[src/rtl/perceptron_host_pkg.sv]
// Shared definitions for the perceptron host sequencer.
//   host_state_t : host sequencer states
//   SEL_*        : p_sel_out encodings understood by the perceptron core
//   ONE          : 1.0 in Q3.3
//   is_watched() : states where the host waits on the core and can time out
package perceptron_host_pkg;

  typedef enum logic [3:0] {
    IDLE, LD_W0, LD_W1, LD_W2, LD_N, SX1, SX2, WAIT_DONE,
    RD_W0, RD_W1, RD_W2, FINISH, ERR
  } host_state_t;

  localparam logic [1:0] SEL_W0  = 2'd3;
  localparam logic [1:0] SEL_W1  = 2'd2;
  localparam logic [1:0] SEL_W2  = 2'd1;
  localparam logic [1:0] SEL_SUM = 2'd0;

  localparam logic [5:0] ONE = 6'b001000;

  function automatic logic is_watched(host_state_t s);
    return (s == LD_W0) || (s == LD_W1) || (s == LD_W2) || (s == LD_N) ||
           (s == SX1) || (s == WAIT_DONE);
  endfunction

endpackage

[src/rtl/perceptron_host_if.sv]
// Load/train bus between the host sequencer (master) and the perceptron
// core (slave).
//   master drives : p_go, p_update, p_correct, p_sel_out, p_in_val
//   slave drives  : p_done, p_class, p_sync, p_out_val
interface perceptron_host_if;
  import perceptron_host_pkg::*;

  logic       p_go;
  logic       p_update;
  logic       p_correct;
  logic [1:0] p_sel_out;
  logic [5:0] p_in_val;
  logic       p_done;
  logic       p_class;
  logic       p_sync;
  logic [5:0] p_out_val;

  modport master (
    output p_go, p_update, p_correct, p_sel_out, p_in_val,
    input  p_done, p_class, p_sync, p_out_val
  );

  modport slave (
    input  p_go, p_update, p_correct, p_sel_out, p_in_val,
    output p_done, p_class, p_sync, p_out_val
  );
endinterface

[src/rtl/perceptron_host_sample_mem.sv]
// Training sample table: MAX_SAMPLES entries of {x1, x2, label}.
// Synchronous write, combinational read, contents are not reset.
//   clk                          : clock
//   wr_en/wr_addr/wr_x1/wr_x2/wr_label : write port
//   rd_addr -> rd_x1/rd_x2/rd_label    : asynchronous read port
module perceptron_sample_mem #(
  parameter int MAX_SAMPLES = 8,
  localparam int AW = $clog2(MAX_SAMPLES)
) (
  input  logic          clk,
  input  logic          wr_en,
  input  logic [AW-1:0] wr_addr,
  input  logic [5:0]    wr_x1,
  input  logic [5:0]    wr_x2,
  input  logic          wr_label,
  input  logic [AW-1:0] rd_addr,
  output logic [5:0]    rd_x1,
  output logic [5:0]    rd_x2,
  output logic          rd_label
);
  logic [12:0] mem [MAX_SAMPLES];

  always_ff @(posedge clk) begin
    if (wr_en) mem[wr_addr] <= {wr_x1, wr_x2, wr_label};
  end

  assign {rd_x1, rd_x2, rd_label} = mem[rd_addr];
endmodule

[src/rtl/perceptron_host.sv]
// Initiator-side sequencer for the perceptron load/train interface: loads
// initial weights and learning rate, runs num_epochs passes over the local
// sample table counting misclassifications, then reads the weights back.
// Ports:
//   clk, reset_l (async, active-low)
//   start, w0_init/w1_init/w2_init/n_rate, num_samples, num_epochs : run control
//   wr_en/wr_addr/wr_x1/wr_x2/wr_label : sample table write (ignored while busy)
//   busy, run_done, err, epoch_errs, w0_out/w1_out/w2_out        : status/results
//   converged : only with PERCEPTRON_HOST_EARLY_STOP_EN (stop once an epoch is error-free)
//   p : perceptron_host_if.master bus to the core
module perceptron_host
  import perceptron_host_pkg::*;
#(
  parameter int MAX_SAMPLES = 8,
  parameter int EPOCH_W     = 4,
  parameter int TIMEOUT     = 64,
  localparam int AW = $clog2(MAX_SAMPLES),
  localparam int CW = AW + 1
) (
  input  logic               clk,
  input  logic               reset_l,
  input  logic               start,
  input  logic [5:0]         w0_init,
  input  logic [5:0]         w1_init,
  input  logic [5:0]         w2_init,
  input  logic [5:0]         n_rate,
  input  logic [CW-1:0]      num_samples,
  input  logic [EPOCH_W-1:0] num_epochs,
  input  logic               wr_en,
  input  logic [AW-1:0]      wr_addr,
  input  logic [5:0]         wr_x1,
  input  logic [5:0]         wr_x2,
  input  logic               wr_label,
  output logic               busy,
  output logic               run_done,
  output logic               err,
  output logic [CW-1:0]      epoch_errs,
  output logic [5:0]         w0_out,
  output logic [5:0]         w1_out,
  output logic [5:0]         w2_out,
`ifdef PERCEPTRON_HOST_EARLY_STOP_EN
  output logic               converged,
`endif
  perceptron_host_if.master  p
);
  localparam int WW = (TIMEOUT > 1) ? $clog2(TIMEOUT) : 1;

  host_state_t        state_reg, state_next;
  logic               loaded_reg, loaded_next;
  logic [AW-1:0]      idx_reg, idx_next;
  logic [EPOCH_W-1:0] epoch_reg, epoch_next;
  logic [CW-1:0]      run_errs_reg, run_errs_next;
  logic [CW-1:0]      epoch_errs_reg, epoch_errs_next;
  logic [5:0]         w0_reg, w0_next, w1_reg, w1_next, w2_reg, w2_next;
  logic               err_reg, err_next;
  logic               conv_reg, conv_next;
  logic [WW-1:0]      wd_reg;

  logic [5:0]    rd_x1, rd_x2;
  logic          rd_label;
  logic [CW-1:0] errs_now;
  logic          zero_work, last_sample, last_epoch;

  perceptron_sample_mem #(.MAX_SAMPLES(MAX_SAMPLES)) u_mem (
    .clk      (clk),
    .wr_en    (wr_en && !busy),
    .wr_addr  (wr_addr),
    .wr_x1    (wr_x1),
    .wr_x2    (wr_x2),
    .wr_label (wr_label),
    .rd_addr  (idx_reg),
    .rd_x1    (rd_x1),
    .rd_x2    (rd_x2),
    .rd_label (rd_label)
  );

  assign zero_work   = (num_samples == '0) || (num_epochs == '0);
  assign last_sample = ({1'b0, idx_reg} + CW'(1)) == num_samples;
  assign last_epoch  = (epoch_reg + EPOCH_W'(1)) == num_epochs;

  always_comb begin
    state_next      = state_reg;
    loaded_next     = loaded_reg;
    idx_next        = idx_reg;
    epoch_next      = epoch_reg;
    run_errs_next   = run_errs_reg;
    epoch_errs_next = epoch_errs_reg;
    w0_next         = w0_reg;
    w1_next         = w1_reg;
    w2_next         = w2_reg;
    err_next        = err_reg;
    conv_next       = conv_reg;
    errs_now        = run_errs_reg + CW'(p.p_class != rd_label);
    p.p_go          = 1'b0;
    p.p_update      = 1'b0;
    p.p_correct     = 1'b0;
    p.p_sel_out     = SEL_W0;
    p.p_in_val      = '0;
    run_done        = 1'b0;

    case (state_reg)
      IDLE: if (start) begin
        idx_next        = '0;
        epoch_next      = '0;
        run_errs_next   = '0;
        epoch_errs_next = '0;
        err_next        = 1'b0;
        conv_next       = 1'b0;
        // A loaded core keeps its weights; training resumes from them.
        if (!loaded_reg)    state_next = LD_W0;
        else if (zero_work) state_next = RD_W0;
        else                state_next = SX1;
      end
      LD_W0: begin
        p.p_go = 1'b1; p.p_in_val = w0_init;
        if (p.p_sync) state_next = LD_W1;
      end
      LD_W1: begin
        p.p_go = 1'b1; p.p_in_val = w1_init;
        if (p.p_sync) state_next = LD_W2;
      end
      LD_W2: begin
        p.p_go = 1'b1; p.p_in_val = w2_init;
        if (p.p_sync) state_next = LD_N;
      end
      LD_N: begin
        p.p_go = 1'b1; p.p_in_val = n_rate;
        if (p.p_sync) begin
          loaded_next = 1'b1;
          state_next  = zero_work ? RD_W0 : SX1;
        end
      end
      SX1: begin
        p.p_go = 1'b1; p.p_in_val = rd_x1;
        if (p.p_sync) state_next = SX2;
      end
      // The core takes x2 on the cycle after x1 without a sync.
      SX2: begin
        p.p_go = 1'b1; p.p_in_val = rd_x2;
        p.p_update = 1'b1; p.p_correct = rd_label;
        state_next = WAIT_DONE;
      end
      WAIT_DONE: begin
        p.p_update = 1'b1; p.p_correct = rd_label;
        if (p.p_done) begin
          if (last_sample) begin
            idx_next        = '0;
            run_errs_next   = '0;
            epoch_errs_next = errs_now;
            epoch_next      = epoch_reg + EPOCH_W'(1);
            state_next      = last_epoch ? RD_W0 : SX1;
`ifdef PERCEPTRON_HOST_EARLY_STOP_EN
            if (errs_now == '0) begin
              conv_next  = 1'b1;
              state_next = RD_W0;
            end
`endif
          end else begin
            idx_next      = idx_reg + AW'(1);
            run_errs_next = errs_now;
            state_next    = SX1;
          end
        end
      end
      RD_W0: begin
        p.p_sel_out = SEL_W0; w0_next = p.p_out_val; state_next = RD_W1;
      end
      RD_W1: begin
        p.p_sel_out = SEL_W1; w1_next = p.p_out_val; state_next = RD_W2;
      end
      RD_W2: begin
        p.p_sel_out = SEL_W2; w2_next = p.p_out_val; state_next = FINISH;
      end
      FINISH: begin
        run_done   = 1'b1;
        state_next = IDLE;
      end
      ERR:     p.p_sel_out = SEL_SUM;
      default: state_next  = IDLE;
    endcase

    // Watchdog: a wait state that has made no progress for TIMEOUT cycles.
    if (is_watched(state_reg) && (state_next == state_reg) &&
        (wd_reg == WW'(TIMEOUT - 1))) begin
      state_next = ERR;
      err_next   = 1'b1;
    end
  end

  always_ff @(posedge clk or negedge reset_l) begin
    if (!reset_l) begin
      state_reg      <= IDLE;
      loaded_reg     <= 1'b0;
      idx_reg        <= '0;
      epoch_reg      <= '0;
      run_errs_reg   <= '0;
      epoch_errs_reg <= '0;
      w0_reg         <= '0;
      w1_reg         <= '0;
      w2_reg         <= '0;
      err_reg        <= 1'b0;
      conv_reg       <= 1'b0;
      wd_reg         <= '0;
    end else begin
      state_reg      <= state_next;
      loaded_reg     <= loaded_next;
      idx_reg        <= idx_next;
      epoch_reg      <= epoch_next;
      run_errs_reg   <= run_errs_next;
      epoch_errs_reg <= epoch_errs_next;
      w0_reg         <= w0_next;
      w1_reg         <= w1_next;
      w2_reg         <= w2_next;
      err_reg        <= err_next;
      conv_reg       <= conv_next;
      wd_reg         <= (state_next != state_reg) ? '0 : wd_reg + WW'(1);
    end
  end

  assign busy       = (state_reg != IDLE) && (state_reg != ERR);
  assign err        = err_reg;
  assign epoch_errs = epoch_errs_reg;
  assign w0_out     = w0_reg;
  assign w1_out     = w1_reg;
  assign w2_out     = w2_reg;
`ifdef PERCEPTRON_HOST_EARLY_STOP_EN
  assign converged  = conv_reg;
`else
  logic unused_conv;
  assign unused_conv = conv_reg;
`endif
endmodule

[src/flat_wrapper.sv]
// flat-port wrapper written by rule: the top's interface ports become plain ports
module perceptron_host_flat import perceptron_host_pkg::*;
#(
  parameter int MAX_SAMPLES = 8,
  parameter int EPOCH_W     = 4,
  parameter int TIMEOUT     = 64,
  localparam int AW = $clog2(MAX_SAMPLES),
  localparam int CW = AW + 1
)
  (clk, reset_l, start, w0_init, w1_init, w2_init, n_rate, num_samples, num_epochs, wr_en, wr_addr, wr_x1, wr_x2, wr_label, busy, run_done, err, epoch_errs, w0_out, w1_out, w2_out, p_p_go, p_p_update, p_p_correct, p_p_sel_out, p_p_in_val, p_p_done, p_p_class, p_p_sync, p_p_out_val);
  perceptron_host_if p_i ();
  input  logic clk;
  input  logic reset_l;
  input  logic start;
  input  logic [5:0] w0_init;
  input  logic [5:0] w1_init;
  input  logic [5:0] w2_init;
  input  logic [5:0] n_rate;
  input  logic [CW-1:0] num_samples;
  input  logic [EPOCH_W-1:0] num_epochs;
  input  logic wr_en;
  input  logic [AW-1:0] wr_addr;
  input  logic [5:0] wr_x1;
  input  logic [5:0] wr_x2;
  input  logic wr_label;
  output logic busy;
  output logic run_done;
  output logic err;
  output logic [CW-1:0] epoch_errs;
  output logic [5:0] w0_out;
  output logic [5:0] w1_out;
  output logic [5:0] w2_out;
  output wire logic [$bits(p_i.p_go)-1:0] p_p_go;
  output wire logic [$bits(p_i.p_update)-1:0] p_p_update;
  output wire logic [$bits(p_i.p_correct)-1:0] p_p_correct;
  output wire logic [$bits(p_i.p_sel_out)-1:0] p_p_sel_out;
  output wire logic [$bits(p_i.p_in_val)-1:0] p_p_in_val;
  input wire logic [$bits(p_i.p_done)-1:0] p_p_done;
  input wire logic [$bits(p_i.p_class)-1:0] p_p_class;
  input wire logic [$bits(p_i.p_sync)-1:0] p_p_sync;
  input wire logic [$bits(p_i.p_out_val)-1:0] p_p_out_val;
  assign p_p_go = p_i.p_go;
  assign p_p_update = p_i.p_update;
  assign p_p_correct = p_i.p_correct;
  assign p_p_sel_out = p_i.p_sel_out;
  assign p_p_in_val = p_i.p_in_val;
  assign p_i.p_done = p_p_done;
  assign p_i.p_class = p_p_class;
  assign p_i.p_sync = p_p_sync;
  assign p_i.p_out_val = p_p_out_val;
  perceptron_host #(.MAX_SAMPLES(MAX_SAMPLES), .EPOCH_W(EPOCH_W), .TIMEOUT(TIMEOUT)) u_core (.clk(clk), .reset_l(reset_l), .start(start), .w0_init(w0_init), .w1_init(w1_init), .w2_init(w2_init), .n_rate(n_rate), .num_samples(num_samples), .num_epochs(num_epochs), .wr_en(wr_en), .wr_addr(wr_addr), .wr_x1(wr_x1), .wr_x2(wr_x2), .wr_label(wr_label), .busy(busy), .run_done(run_done), .err(err), .epoch_errs(epoch_errs), .w0_out(w0_out), .w1_out(w1_out), .w2_out(w2_out), .p(p_i));
endmodule
[config.mk]
export PLATFORM = ihp-sg13g2
export DESIGN_NAME = perceptron_host_flat
export DESIGN_NICKNAME = d
export VERILOG_FILES = /design/src/rtl/perceptron_host_pkg.sv /design/src/rtl/perceptron_host_if.sv /design/src/rtl/perceptron_host_sample_mem.sv /design/src/rtl/perceptron_host.sv /design/src/flat_wrapper.sv
export SDC_FILE = /design/constraint.sdc
export NUM_CORES = 1
export LEC_CHECK = 0
export BUFFER_PORTS_ARGS = -buffer_cell sg13g2_buf_4
export CORE_MARGIN = 22
export CORE_UTILIZATION = 53
export DETAILED_ROUTE_END_ITERATION = 8
export PLACE_DENSITY = 0.82
export SYNTH_ARGS = -nofsm -noshare
export SYNTH_HDL_FRONTEND = slang
export SYNTH_SLANG_ARGS = --single-unit
[constraint.sdc]
create_clock -name clk -period 1.3 [get_ports clk]
set_input_delay 0.065 -clock clk [delete_from_list [all_inputs] [get_ports clk]]
set_output_delay 0.065 -clock clk [all_outputs]
set_load 0.02 [all_outputs]
# Word-level counts from Yosys, hierarchy flattened
# Memory sizes are Yosys's and may differ from the RTL's.
# Cells that the tools add are included.
dict set report word_totals {
  out_inout_bits 36
  reg_bits 45
  ramBits 104
  memories 1
  inputBits 61
}
# name words width read_ports rd_ports_with_merged_regs write_ports line
set mem_list {}
lappend mem_list {u_core.u_mem.mem 8 13 1 0 1 perceptron_host_sample_mem.sv:21} ;# logic [12:0] mem [MAX_SAMPLES];
dict set report op_classes {
  n_eq_ne 22
  n_reduce_logical 24
  addsub 5
  mux 39
}
# operator n
set op_table {}
lappend op_table {{2-to-1 mux 4 bit} 19}
lappend op_table {{one-hot mux 4 bit (12 select lines)} 1}
lappend op_table {{one-hot mux 6 bit (6 select lines)} 1}
lappend op_table {{one-hot mux 4 bit (2 select lines)} 3}
lappend op_table {{== test 4 bit, second input constant} 5}
lappend op_table {{== test 4 x 3 -> 1 bit, second input constant} 4}
lappend op_table {{== test 4 bit} 3}
lappend op_table {{logical NOT 4 bit} 3}
lappend op_table {{2-to-1 mux 1 bit} 9}
lappend op_table {{2-to-1 mux 3 bit} 3}
lappend op_table {{== test 4 x 2 -> 1 bit, second input constant} 2}
lappend op_table {{adder 6 x 1 -> 6 bit, second input constant} 1}
lappend op_table {{== test 6 bit, second input constant} 1}
lappend op_table {{logical OR 1 bit} 6}
lappend op_table {{2-to-1 mux 6 bit} 1}
lappend op_table {{one-hot mux 2 bit (3 select lines)} 1}
lappend op_table {{one-hot mux 3 bit (2 select lines)} 1}
lappend op_table {{nonzero test 2 bit} 3}
lappend op_table {{OR reduction 6 bit} 1}
lappend op_table {{adder 3 x 1 -> 4 bit, second input constant} 1}
lappend op_table {{adder 4 x 1 -> 4 bit} 1}
lappend op_table {{adder 4 x 1 -> 4 bit, second input constant} 1}
lappend op_table {{== test 4 x 1 -> 1 bit, second input constant} 1}
lappend op_table {{logical AND 1 bit} 4}
lappend op_table {{12 further kinds} 14}

# Longest topological paths before layout
# Gate-level depths: netlist of the first run.
dict set report depth {
  depth_word 12
  ltp_mapped 10
  ltp_nobuf 7
}

# By module
# Synthesis of the first run repeated with hierarchy kept, for this count alone.
dict set report hier_totals {
  cells_unflattened 618
  area_unflattened_um2 13979.6
}
# mod seq_area_each_um2 instances cells_per_inst area_each_um2
set modules_own_cells {}
lappend modules_own_cells {perceptron_sample_mem 5094.8 1 291 8770.8}
lappend modules_own_cells {perceptron_host 2204.5 1 327 5208.8}

# Worst setup path after synthesis of the first run
# OpenSTA, ideal clock, no wires.
dict set report synth_timing {
  path_kind {reg2out}
  from {reg u_core.idx_reg[0]}
  to {out p_p_in_val[0]}
  setup_slack_ns -0.039
  path_stages_with_launch 8
  arrival_ns 1.274
  cell_sequence {dfrbpq_1 > buf_8 > buf_4 > buf_4 > buf_2 > mux4_1 > a21oi_1 > o21ai_1}
}
dict set report synth_between {
  elab_chain_len 2
}
# element line
set synth_lines {}
lappend synth_lines {{start, declared} perceptron_host.sv:50} ;# logic [AW-1:0] idx_reg, idx_next;
lappend synth_lines {{start signal, assigned} perceptron_host.sv:207} ;# idx_reg <= idx_next;
lappend synth_lines {{memory (8 x 13 bit)} n/a}
lappend synth_lines {{one-hot mux 6 bit (6 select lines)} perceptron_host.sv:101} ;# case (state_reg)
lappend synth_lines {{end, declared} flat_wrapper.sv:37} ;# output wire logic [$bits(p_i.p_in_val)-1:0] p_p_in_val;
# No other way between the ends.

# Final worst setup path of the first run
# Ends and elaborated chain as after synthesis.

==> flow_metrics.py, run 1 <==
metrics = {
    "min_path": {
        "hp-start": "p_p_sync",
        "holdPathEnd": "u_core.loaded_reg$_DFFE_PN0P_",
        "holdPathStages": 4,
        "hold_class": "in -> reg",
    },
    "floorplan": {
        "die_w_um": 208,
        "core-area_mm2": 0.0265,
        "pin_count": 97,
        "taps": 0,
        "dieArea_mm2": 0.0431,
        "placementRows": 43,
        "start_util_pct": 53.5,
        "die_y_um": 208,
    },
    "global_routing": {
        "busiest_layer": "Metal2",
        "grt_overflow": 0,
        "use_metal2_pct": 28.2,
        "use_metal4_pct": 0.490,
        "grt_use_total_pct": 10.0,
        "grt_max_degree": 17,
        "grt_pass1_wl_um": 48700,
        "grt_use_metal3_pct": 13.3,
        "antenna_found_initial": 0,
        "grt_pass1_vias": 6556,
    },
    "synthesis": {
        "yosysTopAreaCellShare_pct": 51.4,
        "avgSynthCellArea_um2": 22.1,
        "synthCells": 643,
        "synth_top_area_cell": "dfrbpq_1",
        "ys_ff_latch": 149,
        "yosys-top-cells-area": "dfrbpq_1, mux2_1, mux4_1",
        "synth-main-ff-cell": "dfrbpq_1",
        "netlist-cell-type-count": 40,
        "ys_seq_area_share_pct": 51.4,
        "yosysWarnings": 1,
        "netlist_area_mm2": 0.0142,
    },
    "timing": {
        "tightest_slew_ns": 0.253,
        "fmax_mhz": 607,
        "final_max_slew_viol_count": 0,
        "rsz0062_at_grt": "yes",
        "setup_ws_ns": -0.347,
        "setup_tns_ns": -18.03,
        "fin_crit_sh_pct": 127,
        "fanout_violations": 1,
        "skew_ns": 0.00513,
        "relSlewSlack_pct": 89.9,
        "period_minus_slack_ns": 1.65,
        "final-setup-viol-count": 137,
        "hold_viol": 0,
    },
    "cts": {
        "htree_levels": 5,
        "clkSlewWorstSetupHoldPaths_ns": 0.03,
        "clkSinkCount": 149,
        "cts_buffers": 49,
        "clockBufferDepth": 3,
        "clk-insertion-delay-late_ns": 0.37,
        "cts_root_buf": "buf_8",
        "cts_tree": "done",
    },
    "layout": {
        "largest_reg_flops": 104,
        "areaGrowthSynthToFinish_pct": 38.9,
        "n_antenna_cell": 0,
        "largest-register": "u_core.u_mem.mem",
        "layout_commonest_cell": "dfrbpq_1",
        "final_cell_mix": "dfrbpq_1, mux2_1, tiehi",
        "drive_gt1_share_pct": 26.2,
        "fillCellCount": 974,
        "num-nets-final": 1089,
    },
    "setup_path": {
        "critPathArrivalTime_ns": 1.58,
        "worstReg2RegStart": "u_core.idx_reg[0]$_DFFE_PN0P_",
        "crit_path_end_kind": "output pin",
        "critical_path.max_fanout": 6,
        "critPathRequiredTime_ns": 1.24,
        "r2r-end": "u_core.epoch_errs[0]$_DFFE_PN0P_",
        "reg2reg_depth": 12,
        "cp-start-kind": "flip-flop",
        "criticalPathCategory": "reg -> out",
        "r2r_slack_ns": -0.28,
    },
    "detailed_routing": {
        "final_antenna_net_count": 0,
        "drtIter0Drc": 379,
        "drc": 0,
        "wl_per_cell_um": 32.2,
        "viasPerCell": 6.24,
        "vias": 6481,
        "wl_um": 33400,
        "dr.pass1.iters": 5,
    },
    "place": {
        "gp_congestion": 0.571,
        "pre_cts_slack_ns": -0.216,
        "dpl.hpwl_um": 22600,
        "io_buffers": 96,
    },
    "outcome": {
        "status": "complete, but fails checks",
        "violations": "fanout limit, setup timing",
    },
    "pwr": {
        "powerDensity_mw_per_mm2": 1060,
        "p_leak_nw": 628,
        "vdd_drop_max_uv": 15900,
    },
    "job": {
        "cap_violations": 0,
    },
}
cell usage after synthesis (all sizes together) (4+ instances only):
| cell type | instances |
|---|---|
| a21o | 4 |
| a21oi | 21 |
| a221oi | 11 |
| a22oi | 8 |
| and2 | 7 |
| and3 | 7 |
| buf | 59 |
| dfrbpq | 149 |
| inv | 10 |
| mux2 | 139 |
| mux4 | 26 |
| nand2 | 30 |
| nand2b | 15 |
| nand3 | 11 |
| nand3b | 8 |
| nand4 | 4 |
| nor2 | 34 |
| nor2b | 13 |
| nor3 | 14 |
| nor4 | 6 |
| o21ai | 36 |
| or2 | 8 |
| xnor2 | 9 |
| xor2 | 7 |
how the worst max path moves through the flow:
stage                     depth (start not counted)                            end  slack [ns]                     startpoint
final                                             8                  p_p_in_val[0]       -0.35  u_core.idx_reg[0]$_DFFE_PN0P_
after global placement                            8  u_core.state_reg[1]$_DFF_PN0_       -0.19  u_core.state_reg[1]$_DFF_PN0_
after floorplan                                   9     u_core.wd_reg[4]$_DFF_PN0_      -0.001  u_core.idx_reg[1]$_DFFE_PN0P_
after global routing                              9                  p_p_in_val[5]       -0.43  u_core.idx_reg[0]$_DFFE_PN0P_
after detailed placement                          8  u_core.state_reg[1]$_DFF_PN0_       -0.22  u_core.state_reg[2]$_DFF_PN0_
after CTS                                         8                  p_p_in_val[3]       -0.35  u_core.idx_reg[0]$_DFFE_PN0P_
per-layer routing:
layer | routed length (µm) | vias up
Metal1 | - | 3144
Metal2 | 19200 | 3070
Metal3 | 12200 | 257
Metal4 | 1930 | 10
Metal5 | 38 | -
critical path, stage by stage (launching register included):
cell      delay [ns]
dfrbpq_2        0.20
buf_8           0.08
buf_16          0.07
buf_1           0.09
mux4_1          0.23
mux2_1          0.17
a221oi_1        0.17
o21ai_1         0.10
buf_4           0.11
logic make-up after synthesis:
group | Yosys count | synth area share [%]
xor gates and xnor gates | 16 | 1.64
other | 1 | 0.0511
muxes | 165 | 24.7
buffers and inverters | 69 | 5.32
AOI/OAI and AO/OA | 80 | 5.78
and+or+nand+nor | 163 | 11.1
DFF | 149 | 51.4
metrics by stage:
stage / instance area [µm²] / hold slack (ns) / utilization (%) / total power [W] / std cells
after floorplan: 15000 / 0.162 / - / 0.0126 / 746
after global placement: 17000 / 0.269 / 63.9 / 0.0142 / 914
after detailed placement: 17000 / 0.270 / 63.9 / 0.0145 / 914
after CTS: 19400 / 0.00911 / 73.1 / 0.0203 / 1017
after global routing: 19700 / 0.0187 / 74.4 / 0.0216 / 1038
final: 19700 / 0.0343 / 74.4 / 0.0209 / 1038
area by class of cell:
cell class                      instances  area (µm²)  share of cell area [%]
Clock buffer                           50        1510                    7.66
Tie cell                              104         755                    3.83
Multi-Input combinational cell        424        6220                    31.5
Timing Repair Buffer                  290        3810                    19.3
Sequential cell                       149        7310                    37.1
Clock inverter                         11        59.9                   0.304
Inverter                               10        56.2                   0.285
where the power goes:
group | switching, W | total (W) | internal [W]
registers | 0.000689 | 0.00914 | 0.00846
logic | 0.00270 | 0.00639 | 0.00369
clock network | 0.00163 | 0.00531 | 0.00368
total | 0.00502 | 0.0208 | 0.0158
timing repair:
action                                  in CTS  in global routing
pin swaps                                   28                 16
setup buffers                               24                 23
gates resized for setup                     54                 31
endpoints found under the setup margin     142                142
hold endpoints to repair                   125                  0
hold buffers                                20                  0
Power figures use the tool's default switching activity.
==> run 2, diff against run 1 <==
--- a/config.mk
+++ b/config.mk
@@ -6,7 +6,6 @@
 export NUM_CORES = 1
 export LEC_CHECK = 0
 export BUFFER_PORTS_ARGS = -buffer_cell sg13g2_buf_4
-export CORE_MARGIN = 22
 export CORE_UTILIZATION = 53
 export DETAILED_ROUTE_END_ITERATION = 8
 export PLACE_DENSITY = 0.82
==> run 2 against run 1 <==
  * The run still ends with fanout limit, setup timing unresolved
  * Cell count is 0.48% lower
  * Flip-flop and latch count stayed put
  * Setup slack better by 0.082 ns
  * Utilization is 1.6 points higher
  * Via count is 2.3% lower
  * Combinational power is 3% lower
  * Critical path type is now reg -> reg
  * Die area is 8.5% lower
  * Non-clock buffer count is 4 lower
==> flow_metrics.py, run 2 (synthesis gave the netlist of run 1 again) <==
metrics = {
    "outcome": {
        "status": "complete, but fails checks",
        "violations": "fanout limit, setup timing",
    },
    "timing": {
        "rsz0062_at_grt": "yes",
        "skew_ns": 0.00751,
        "final-setup-viol-count": 106,
        "final_max_slew_viol_count": 0,
        "setup_ws_ns": -0.265,
        "relSlewSlack_pct": 86.9,
        "fin_crit_sh_pct": 120,
        "period_minus_slack_ns": 1.57,
        "fmax_mhz": 639,
        "fanout_violations": 1,
        "hold_viol": 0,
        "tightest_slew_ns": 0.327,
        "hold-worst-slack_ns": 0.0341,
    },
    "job": {
        "cap_violations": 0,
    },
    "layout": {
        "layout_commonest_cell": "dfrbpq_1",
        "instances_no_fill": 1033,
        "final_cell_mix": "dfrbpq_1, mux2_1, tiehi",
        "drive_gt1_share_pct": 27.0,
        "areaGrowthSynthToFinish_pct": 38.6,
        "largest_reg_flops": 104,
        "fillCellCount": 911,
        "largest-register": "u_core.u_mem.mem",
        "n_antenna_cell": 0,
        "num-nets-final": 1085,
    },
    "place": {
        "dp.cells": 916,
        "io_buffers": 96,
        "pre_cts_slack_ns": -0.214,
        "gp_congestion": 0.487,
        "dpl.hpwl_um": 22700,
    },
    "setup_path": {
        "crit_path_end_kind": "flip-flop",
        "criticalPathCategory": "reg -> reg",
        "cp_common_cell": "buf_1",
        "crit_path_cell_trace": "buf_1 -> buf_8 -> nand2_2 -> nor4_2 -> a221oi_1 -> buf_2 -> nand3b_1 -> buf_1 -> a21o_1 -> a21oi_2 -> and3_1",
        "critPathRequiredTime_ns": 1.54,
        "cpPeakStageDelay_ns": 0.19,
        "slowest_stage": "dfrbpq_2",
        "critPathArrivalTime_ns": 1.81,
        "critical_path.max_fanout": 7,
        "reg2reg_depth": 11,
        "cp-start-kind": "flip-flop",
    },
    "floorplan": {
        "die_w_um": 199,
        "core-area_mm2": 0.0259,
        "placementRows": 42,
        "die_y_um": 199,
        "pin_count": 97,
        "dieArea_mm2": 0.0395,
        "taps": 0,
        "start_util_pct": 54.8,
    },
    "global_routing": {
        "busiest_layer": "Metal2",
        "use_metal2_pct": 29.1,
        "grt_pass1_vias": 6569,
        "grt_pass1_wl_um": 48300,
        "use_metal4_pct": 0.830,
        "grt_use_metal3_pct": 15.1,
        "grt_overflow": 0,
        "grt_max_degree": 17,
        "grt_use_total_pct": 10.8,
        "antenna_found_initial": 0,
    },
    "detailed_routing": {
        "final_antenna_net_count": 0,
        "dr.pass1.iters": 5,
        "viasPerCell": 6.13,
        "vias": 6333,
        "wl_per_cell_um": 31.0,
        "drtIter0Drc": 425,
        "wl_um": 32000,
        "drc": 0,
    },
    "pwr": {
        "p_leak_nw": 595,
        "p_sw_w": 0.00493,
        "swShare_pct": 23.9,
        "p_comb_share_pct": 30.0,
        "p_int_w": 0.0157,
        "powerDensity_mw_per_mm2": 1050,
        "vdd_drop_max_uv": 19400,
        "clkPwrFrac_pct": 25.8,
        "seq_power_share_pct": 44.2,
    },
    "min_path": {
        "hold_class": "in -> reg",
        "holdPathStages": 4,
    },
    "cts": {
        "cts_buffers": 49,
        "clkSinkCount": 149,
        "clkSlewWorstSetupHoldPaths_ns": 0.03,
        "cts_root_buf": "buf_8",
        "cts_tree": "done",
        "htree_levels": 5,
        "clk-insertion-delay-late_ns": 0.37,
        "clockBufferDepth": 3,
    },
}
==> run 2: changes by cell type in the layout (fill, tap and decap cells not counted), sizes merged <==
cell and change:
buf -5
==> run 2: cell type report <==
class | instances | area (µm²) | area share [%]
tie cells | 104 | 755 | 3.84
multi-input cells | 424 | 6270 | 31.9
clock buffers | 49 | 1500 | 7.64
clock inverters | 11 | 59.9 | 0.304
inverters | 10 | 61.7 | 0.313
flip-flops and latches | 149 | 7310 | 37.2
repair buffers | 286 | 3720 | 18.9
==> run 2: per-layer routing <==
layer	share of wire (%)	wire [µm]
Metal5	0	0
Metal3	40	12600
Metal4	5.8	1860
Metal2	55	17500
==> run 2: path summary, 6_finish.rpt <==
kind | slack [ns] | from | to
setup / recovery | -0.27 | u_core.idx_reg[0]$_DFFE_PN0P_ | u_core.wd_reg[3]$_DFF_PN0_
min in group asynchronous | 0.29 | reset_l | u_core.w1_out[3]$_DFFE_PN0P_
hold / removal | 0.03 | p_p_sync | u_core.loaded_reg$_DFFE_PN0P_
hold reg to reg | 0.29 | u_core.epoch_errs[3]$_DFFE_PN0P_ | u_core.epoch_errs[3]$_DFFE_PN0P_
max in group asynchronous | 0.54 | reset_l | u_core.state_reg[0]$_DFF_PN0_
setup reg to reg | -0.27 | u_core.idx_reg[0]$_DFFE_PN0P_ | u_core.wd_reg[3]$_DFF_PN0_
==> run 2: what timing repair did <==
item | in CTS | in global routing
cloned | 0 | 0
hold buffers | 20 | 0
gates resized for setup | 58 | 40
setup buffers | 32 | 9
pin swaps | 33 | 29
endpoints found under the hold margin | 126 | 0
setup endpoints to repair | 140 | 123
==> run 2: power by group through the flow <==
stage                     Sequential [W]  Clock [W]  Combinational [W]
after global placement           0.00902          0            0.00523
after detailed placement         0.00912          0            0.00537
final                            0.00911    0.00531            0.00619
after floorplan                  0.00900          0            0.00363
after CTS                        0.00908    0.00532            0.00585
after global routing             0.00922    0.00556            0.00659
==> run 2: critical path, delay by kind of cell, from the launching register on <==
family,cells,cell delay [ns]
AND/OR/NAND/NOR,4,0.55
AO/OA/AOI/OAI,3,0.32
buffers and inverters,4,0.38
flip-flops,1,0.19
==> run 2: stage by stage <==
stage	cell area (µm²)	setup TNS, ns	total power (W)	utilization (%)
after global placement	17000	-3.04	0.0143	65.6
final	19700	-12.30	0.0206	76.0
after global routing	19700	-23.05	0.0214	76.0
after CTS	19400	-7.31	0.0202	75.0
after detailed placement	17000	-9.83	0.0145	65.6
after floorplan	15000	-0.00127	0.0126	-
==> run 3, diff against run 2 <==
--- a/config.mk
+++ b/config.mk
@@ -6,9 +6,9 @@
 export NUM_CORES = 1
 export LEC_CHECK = 0
 export BUFFER_PORTS_ARGS = -buffer_cell sg13g2_buf_4
-export CORE_UTILIZATION = 53
+export CORE_UTILIZATION = 55
 export DETAILED_ROUTE_END_ITERATION = 8
-export PLACE_DENSITY = 0.82
+export PLACE_DENSITY = 0.78
 export SYNTH_ARGS = -nofsm -noshare
 export SYNTH_HDL_FRONTEND = slang
 export SYNTH_SLANG_ARGS = --single-unit
==> constraint.sdc (replaced) <==
create_clock -name clk -period 1.75 [get_ports clk]
set_input_delay 0.0875 -clock clk [delete_from_list [all_inputs] [get_ports clk]]
set_output_delay 0.0875 -clock clk [all_outputs]
set_load 0.02 [all_outputs]
==> run 3 against run 2 <==
  * The flow finishes with violations (fanout limit)
  * Clock skew grew 0.0013 ns
  * Design area shrank 6.8%
  * Sequential share of layout area grew 2.7 points
  * Sequential power shrank 26%
  * Routed wire length shrank 9.9%
  * Via count shrank 9.0%
  * Critical path depth shrank 3
  * Register-to-register slack gained 0.37 ns
  * Cell count shrank 9.8%
  * Utilization shrank 3.9 points
  * Global-route usage shrank 0.79 points
  * Critical endpoint is now p_p_in_val[4]
==> flow_metrics.py, run 3 (synthesis gave the netlist of run 1 again) <==
metrics = {
    "cts": {
        "clockBufferDepth": 3,
        "clk-insertion-delay-late_ns": 0.37,
        "cts_tree": "done",
        "htree_levels": 5,
        "clkSinkCount": 149,
        "cts_root_buf": "buf_8",
        "clkSlewWorstSetupHoldPaths_ns": 0.03,
        "cts_buffers": 49,
    },
    "timing": {
        "setup_ws_ns": 0.0800,
        "skew_ns": 0.00885,
        "tightest_slew_ns": 0.426,
        "period_minus_slack_ns": 1.67,
        "relSlewSlack_pct": 83.0,
        "fmax_mhz": 599,
        "final_max_slew_viol_count": 0,
        "fin_crit_sh_pct": 95.4,
        "hold_viol": 0,
        "final-setup-viol-count": 0,
        "fanout_violations": 1,
    },
    "global_routing": {
        "grt_pass1_wl_um": 44200,
        "grt_overflow": 0,
        "grt_max_degree": 17,
        "grt_pass1_vias": 6152,
        "antenna_found_initial": 0,
        "grt_use_total_pct": 10.1,
    },
    "setup_path": {
        "criticalPathCategory": "reg -> out",
        "critPathArrivalTime_ns": 1.58,
        "crit_path_end_kind": "output pin",
        "cp-start-kind": "flip-flop",
        "critPathRequiredTime_ns": 1.66,
        "critical_path.max_fanout": 8,
    },
    "layout": {
        "final_cell_mix": "dfrbpq_1, mux2_1, tiehi",
        "areaGrowthSynthToFinish_pct": 29.2,
        "largest_reg_flops": 104,
        "drive_gt1_share_pct": 22.4,
        "instances_no_fill": 932,
        "layout_commonest_cell": "dfrbpq_1",
        "n_antenna_cell": 0,
        "num-nets-final": 984,
        "largest-register": "u_core.u_mem.mem",
    },
    "detailed_routing": {
        "drc": 0,
        "metal2_length_um": 15800,
        "dr.pass1.iters": 4,
        "final_antenna_net_count": 0,
        "dr_wl_metal4_um": 1100,
        "drtIter0Drc": 350,
        "wl_um": 28800,
        "wl_per_cell_um": 30.9,
        "route.metal3.wl_um": 11900,
        "viasPerCell": 6.19,
        "vias": 5766,
    },
    "floorplan": {
        "placementRows": 42,
        "pin_count": 97,
        "start_util_pct": 55.8,
        "die_w_um": 196,
        "taps": 0,
        "die_y_um": 196,
        "dieArea_mm2": 0.0383,
        "core-area_mm2": 0.0255,
    },
    "place": {
        "dp.cells": 839,
        "pre_cts_slack_ns": 0.0670,
        "gp_congestion": 0.559,
        "dpl.hpwl_um": 21400,
        "io_buffers": 96,
    },
    "outcome": {
        "violations": "fanout limit",
        "status": "complete, but fails checks",
    },
    "pwr": {
        "total_power_w": 0.0146,
        "powerDensity_mw_per_mm2": 798,
        "vdd_drop_max_uv": 15200,
        "p_leak_nw": 607,
    },
    "min_path": {
        "hold_class": "in -> reg",
    },
    "job": {
        "cap_violations": 0,
    },
}
-- run 3: cell count changes in the layout (fill, tap and decap cells not counted), moves of 3 or more --
cell	delta
a21oi_1	+3
nor2_2	-6
buf_8	-26
a21oi_2	-3
nor2_1	+6
buf_2	-19
buf_1	-54
-- run 3: path summary, 6_finish.rpt --
path                                                   from                                to  slack, ns  cells past startpoint
setup / recovery              u_core.idx_reg[0]$_DFFE_PN0P_                     p_p_in_val[4]       0.08                      8
hold / removal                                   wr_addr[1]  u_core.u_mem.mem[1][1]$_DFFE_PP_       0.02                      3
setup reg to reg              u_core.idx_reg[0]$_DFFE_PN0P_        u_core.wd_reg[3]$_DFF_PN0_       0.10                      9
hold reg to reg            u_core.epoch_errs[3]$_DFFE_PN0P_  u_core.epoch_errs[3]$_DFFE_PN0P_       0.31                      2
max in group asynchronous                           reset_l     u_core.state_reg[0]$_DFF_PN0_       0.93                      4
min in group asynchronous                           reset_l      u_core.w1_out[0]$_DFFE_PN0P_       0.29                      2
-- run 3: area by class of cell --
class / count / area, µm²
multi-input cells: 424 / 6180
inverters: 10 / 56.2
clock buffers: 49 / 1500
repair buffers: 185 / 2480
tie cells: 104 / 755
clock inverters: 11 / 59.9
flip-flops and latches: 149 / 7310
fillers: 1035 / 7110
-- run 3: metal layers --
layer | GRT usage, % | part of all wire, %
Metal2 | 26.5 | 55
Metal3 | 14.7 | 41
Metal4 | 0.487 | 3.8
Metal5 | 0 | 0
-- run 3: worst max-delay path, cell delays in order (launching register included) --
cell      delay (ns)
dfrbpq_2        0.19
buf_8           0.08
buf_8           0.10
buf_8           0.10
mux4_1          0.23
mux2_1          0.15
a221oi_1        0.17
o21ai_1         0.09
buf_4           0.11
-- run 3: per-stage QoR --
stage / util [%] / setup TNS (ns) / hold slack, ns / cell area [µm²]
final: 72.1 / 0 / 0.0194 / 18300
after global routing: 72.1 / -0.0265 / 0.00285 / 18300
after CTS: 71.4 / 0 / 0.00350 / 18200
after detailed placement: 63.6 / 0 / 0.292 / 16200
after global placement: 63.6 / 0 / 0.281 / 16200
after floorplan: - / 0 / 0.185 / 14900
-- run 3: timing repair --
action / in CTS / in global routing
endpoints found under the hold margin: 126 / 0
gates resized for setup: 19 / 20
setup buffers: 3 / 9
setup endpoints to repair: 6 / 34
pin swaps: 1 / 7
hold buffers: 21 / 0
-- run 3: report_power, final --
| group | switching [W] | internal (W) | total, W |
|---|---|---|---|
| Combinational | 0.00174 | 0.00217 | 0.00392 |
| Clock | 0.00122 | 0.00273 | 0.00395 |
| Sequential | 0.000491 | 0.00628 | 0.00677 |
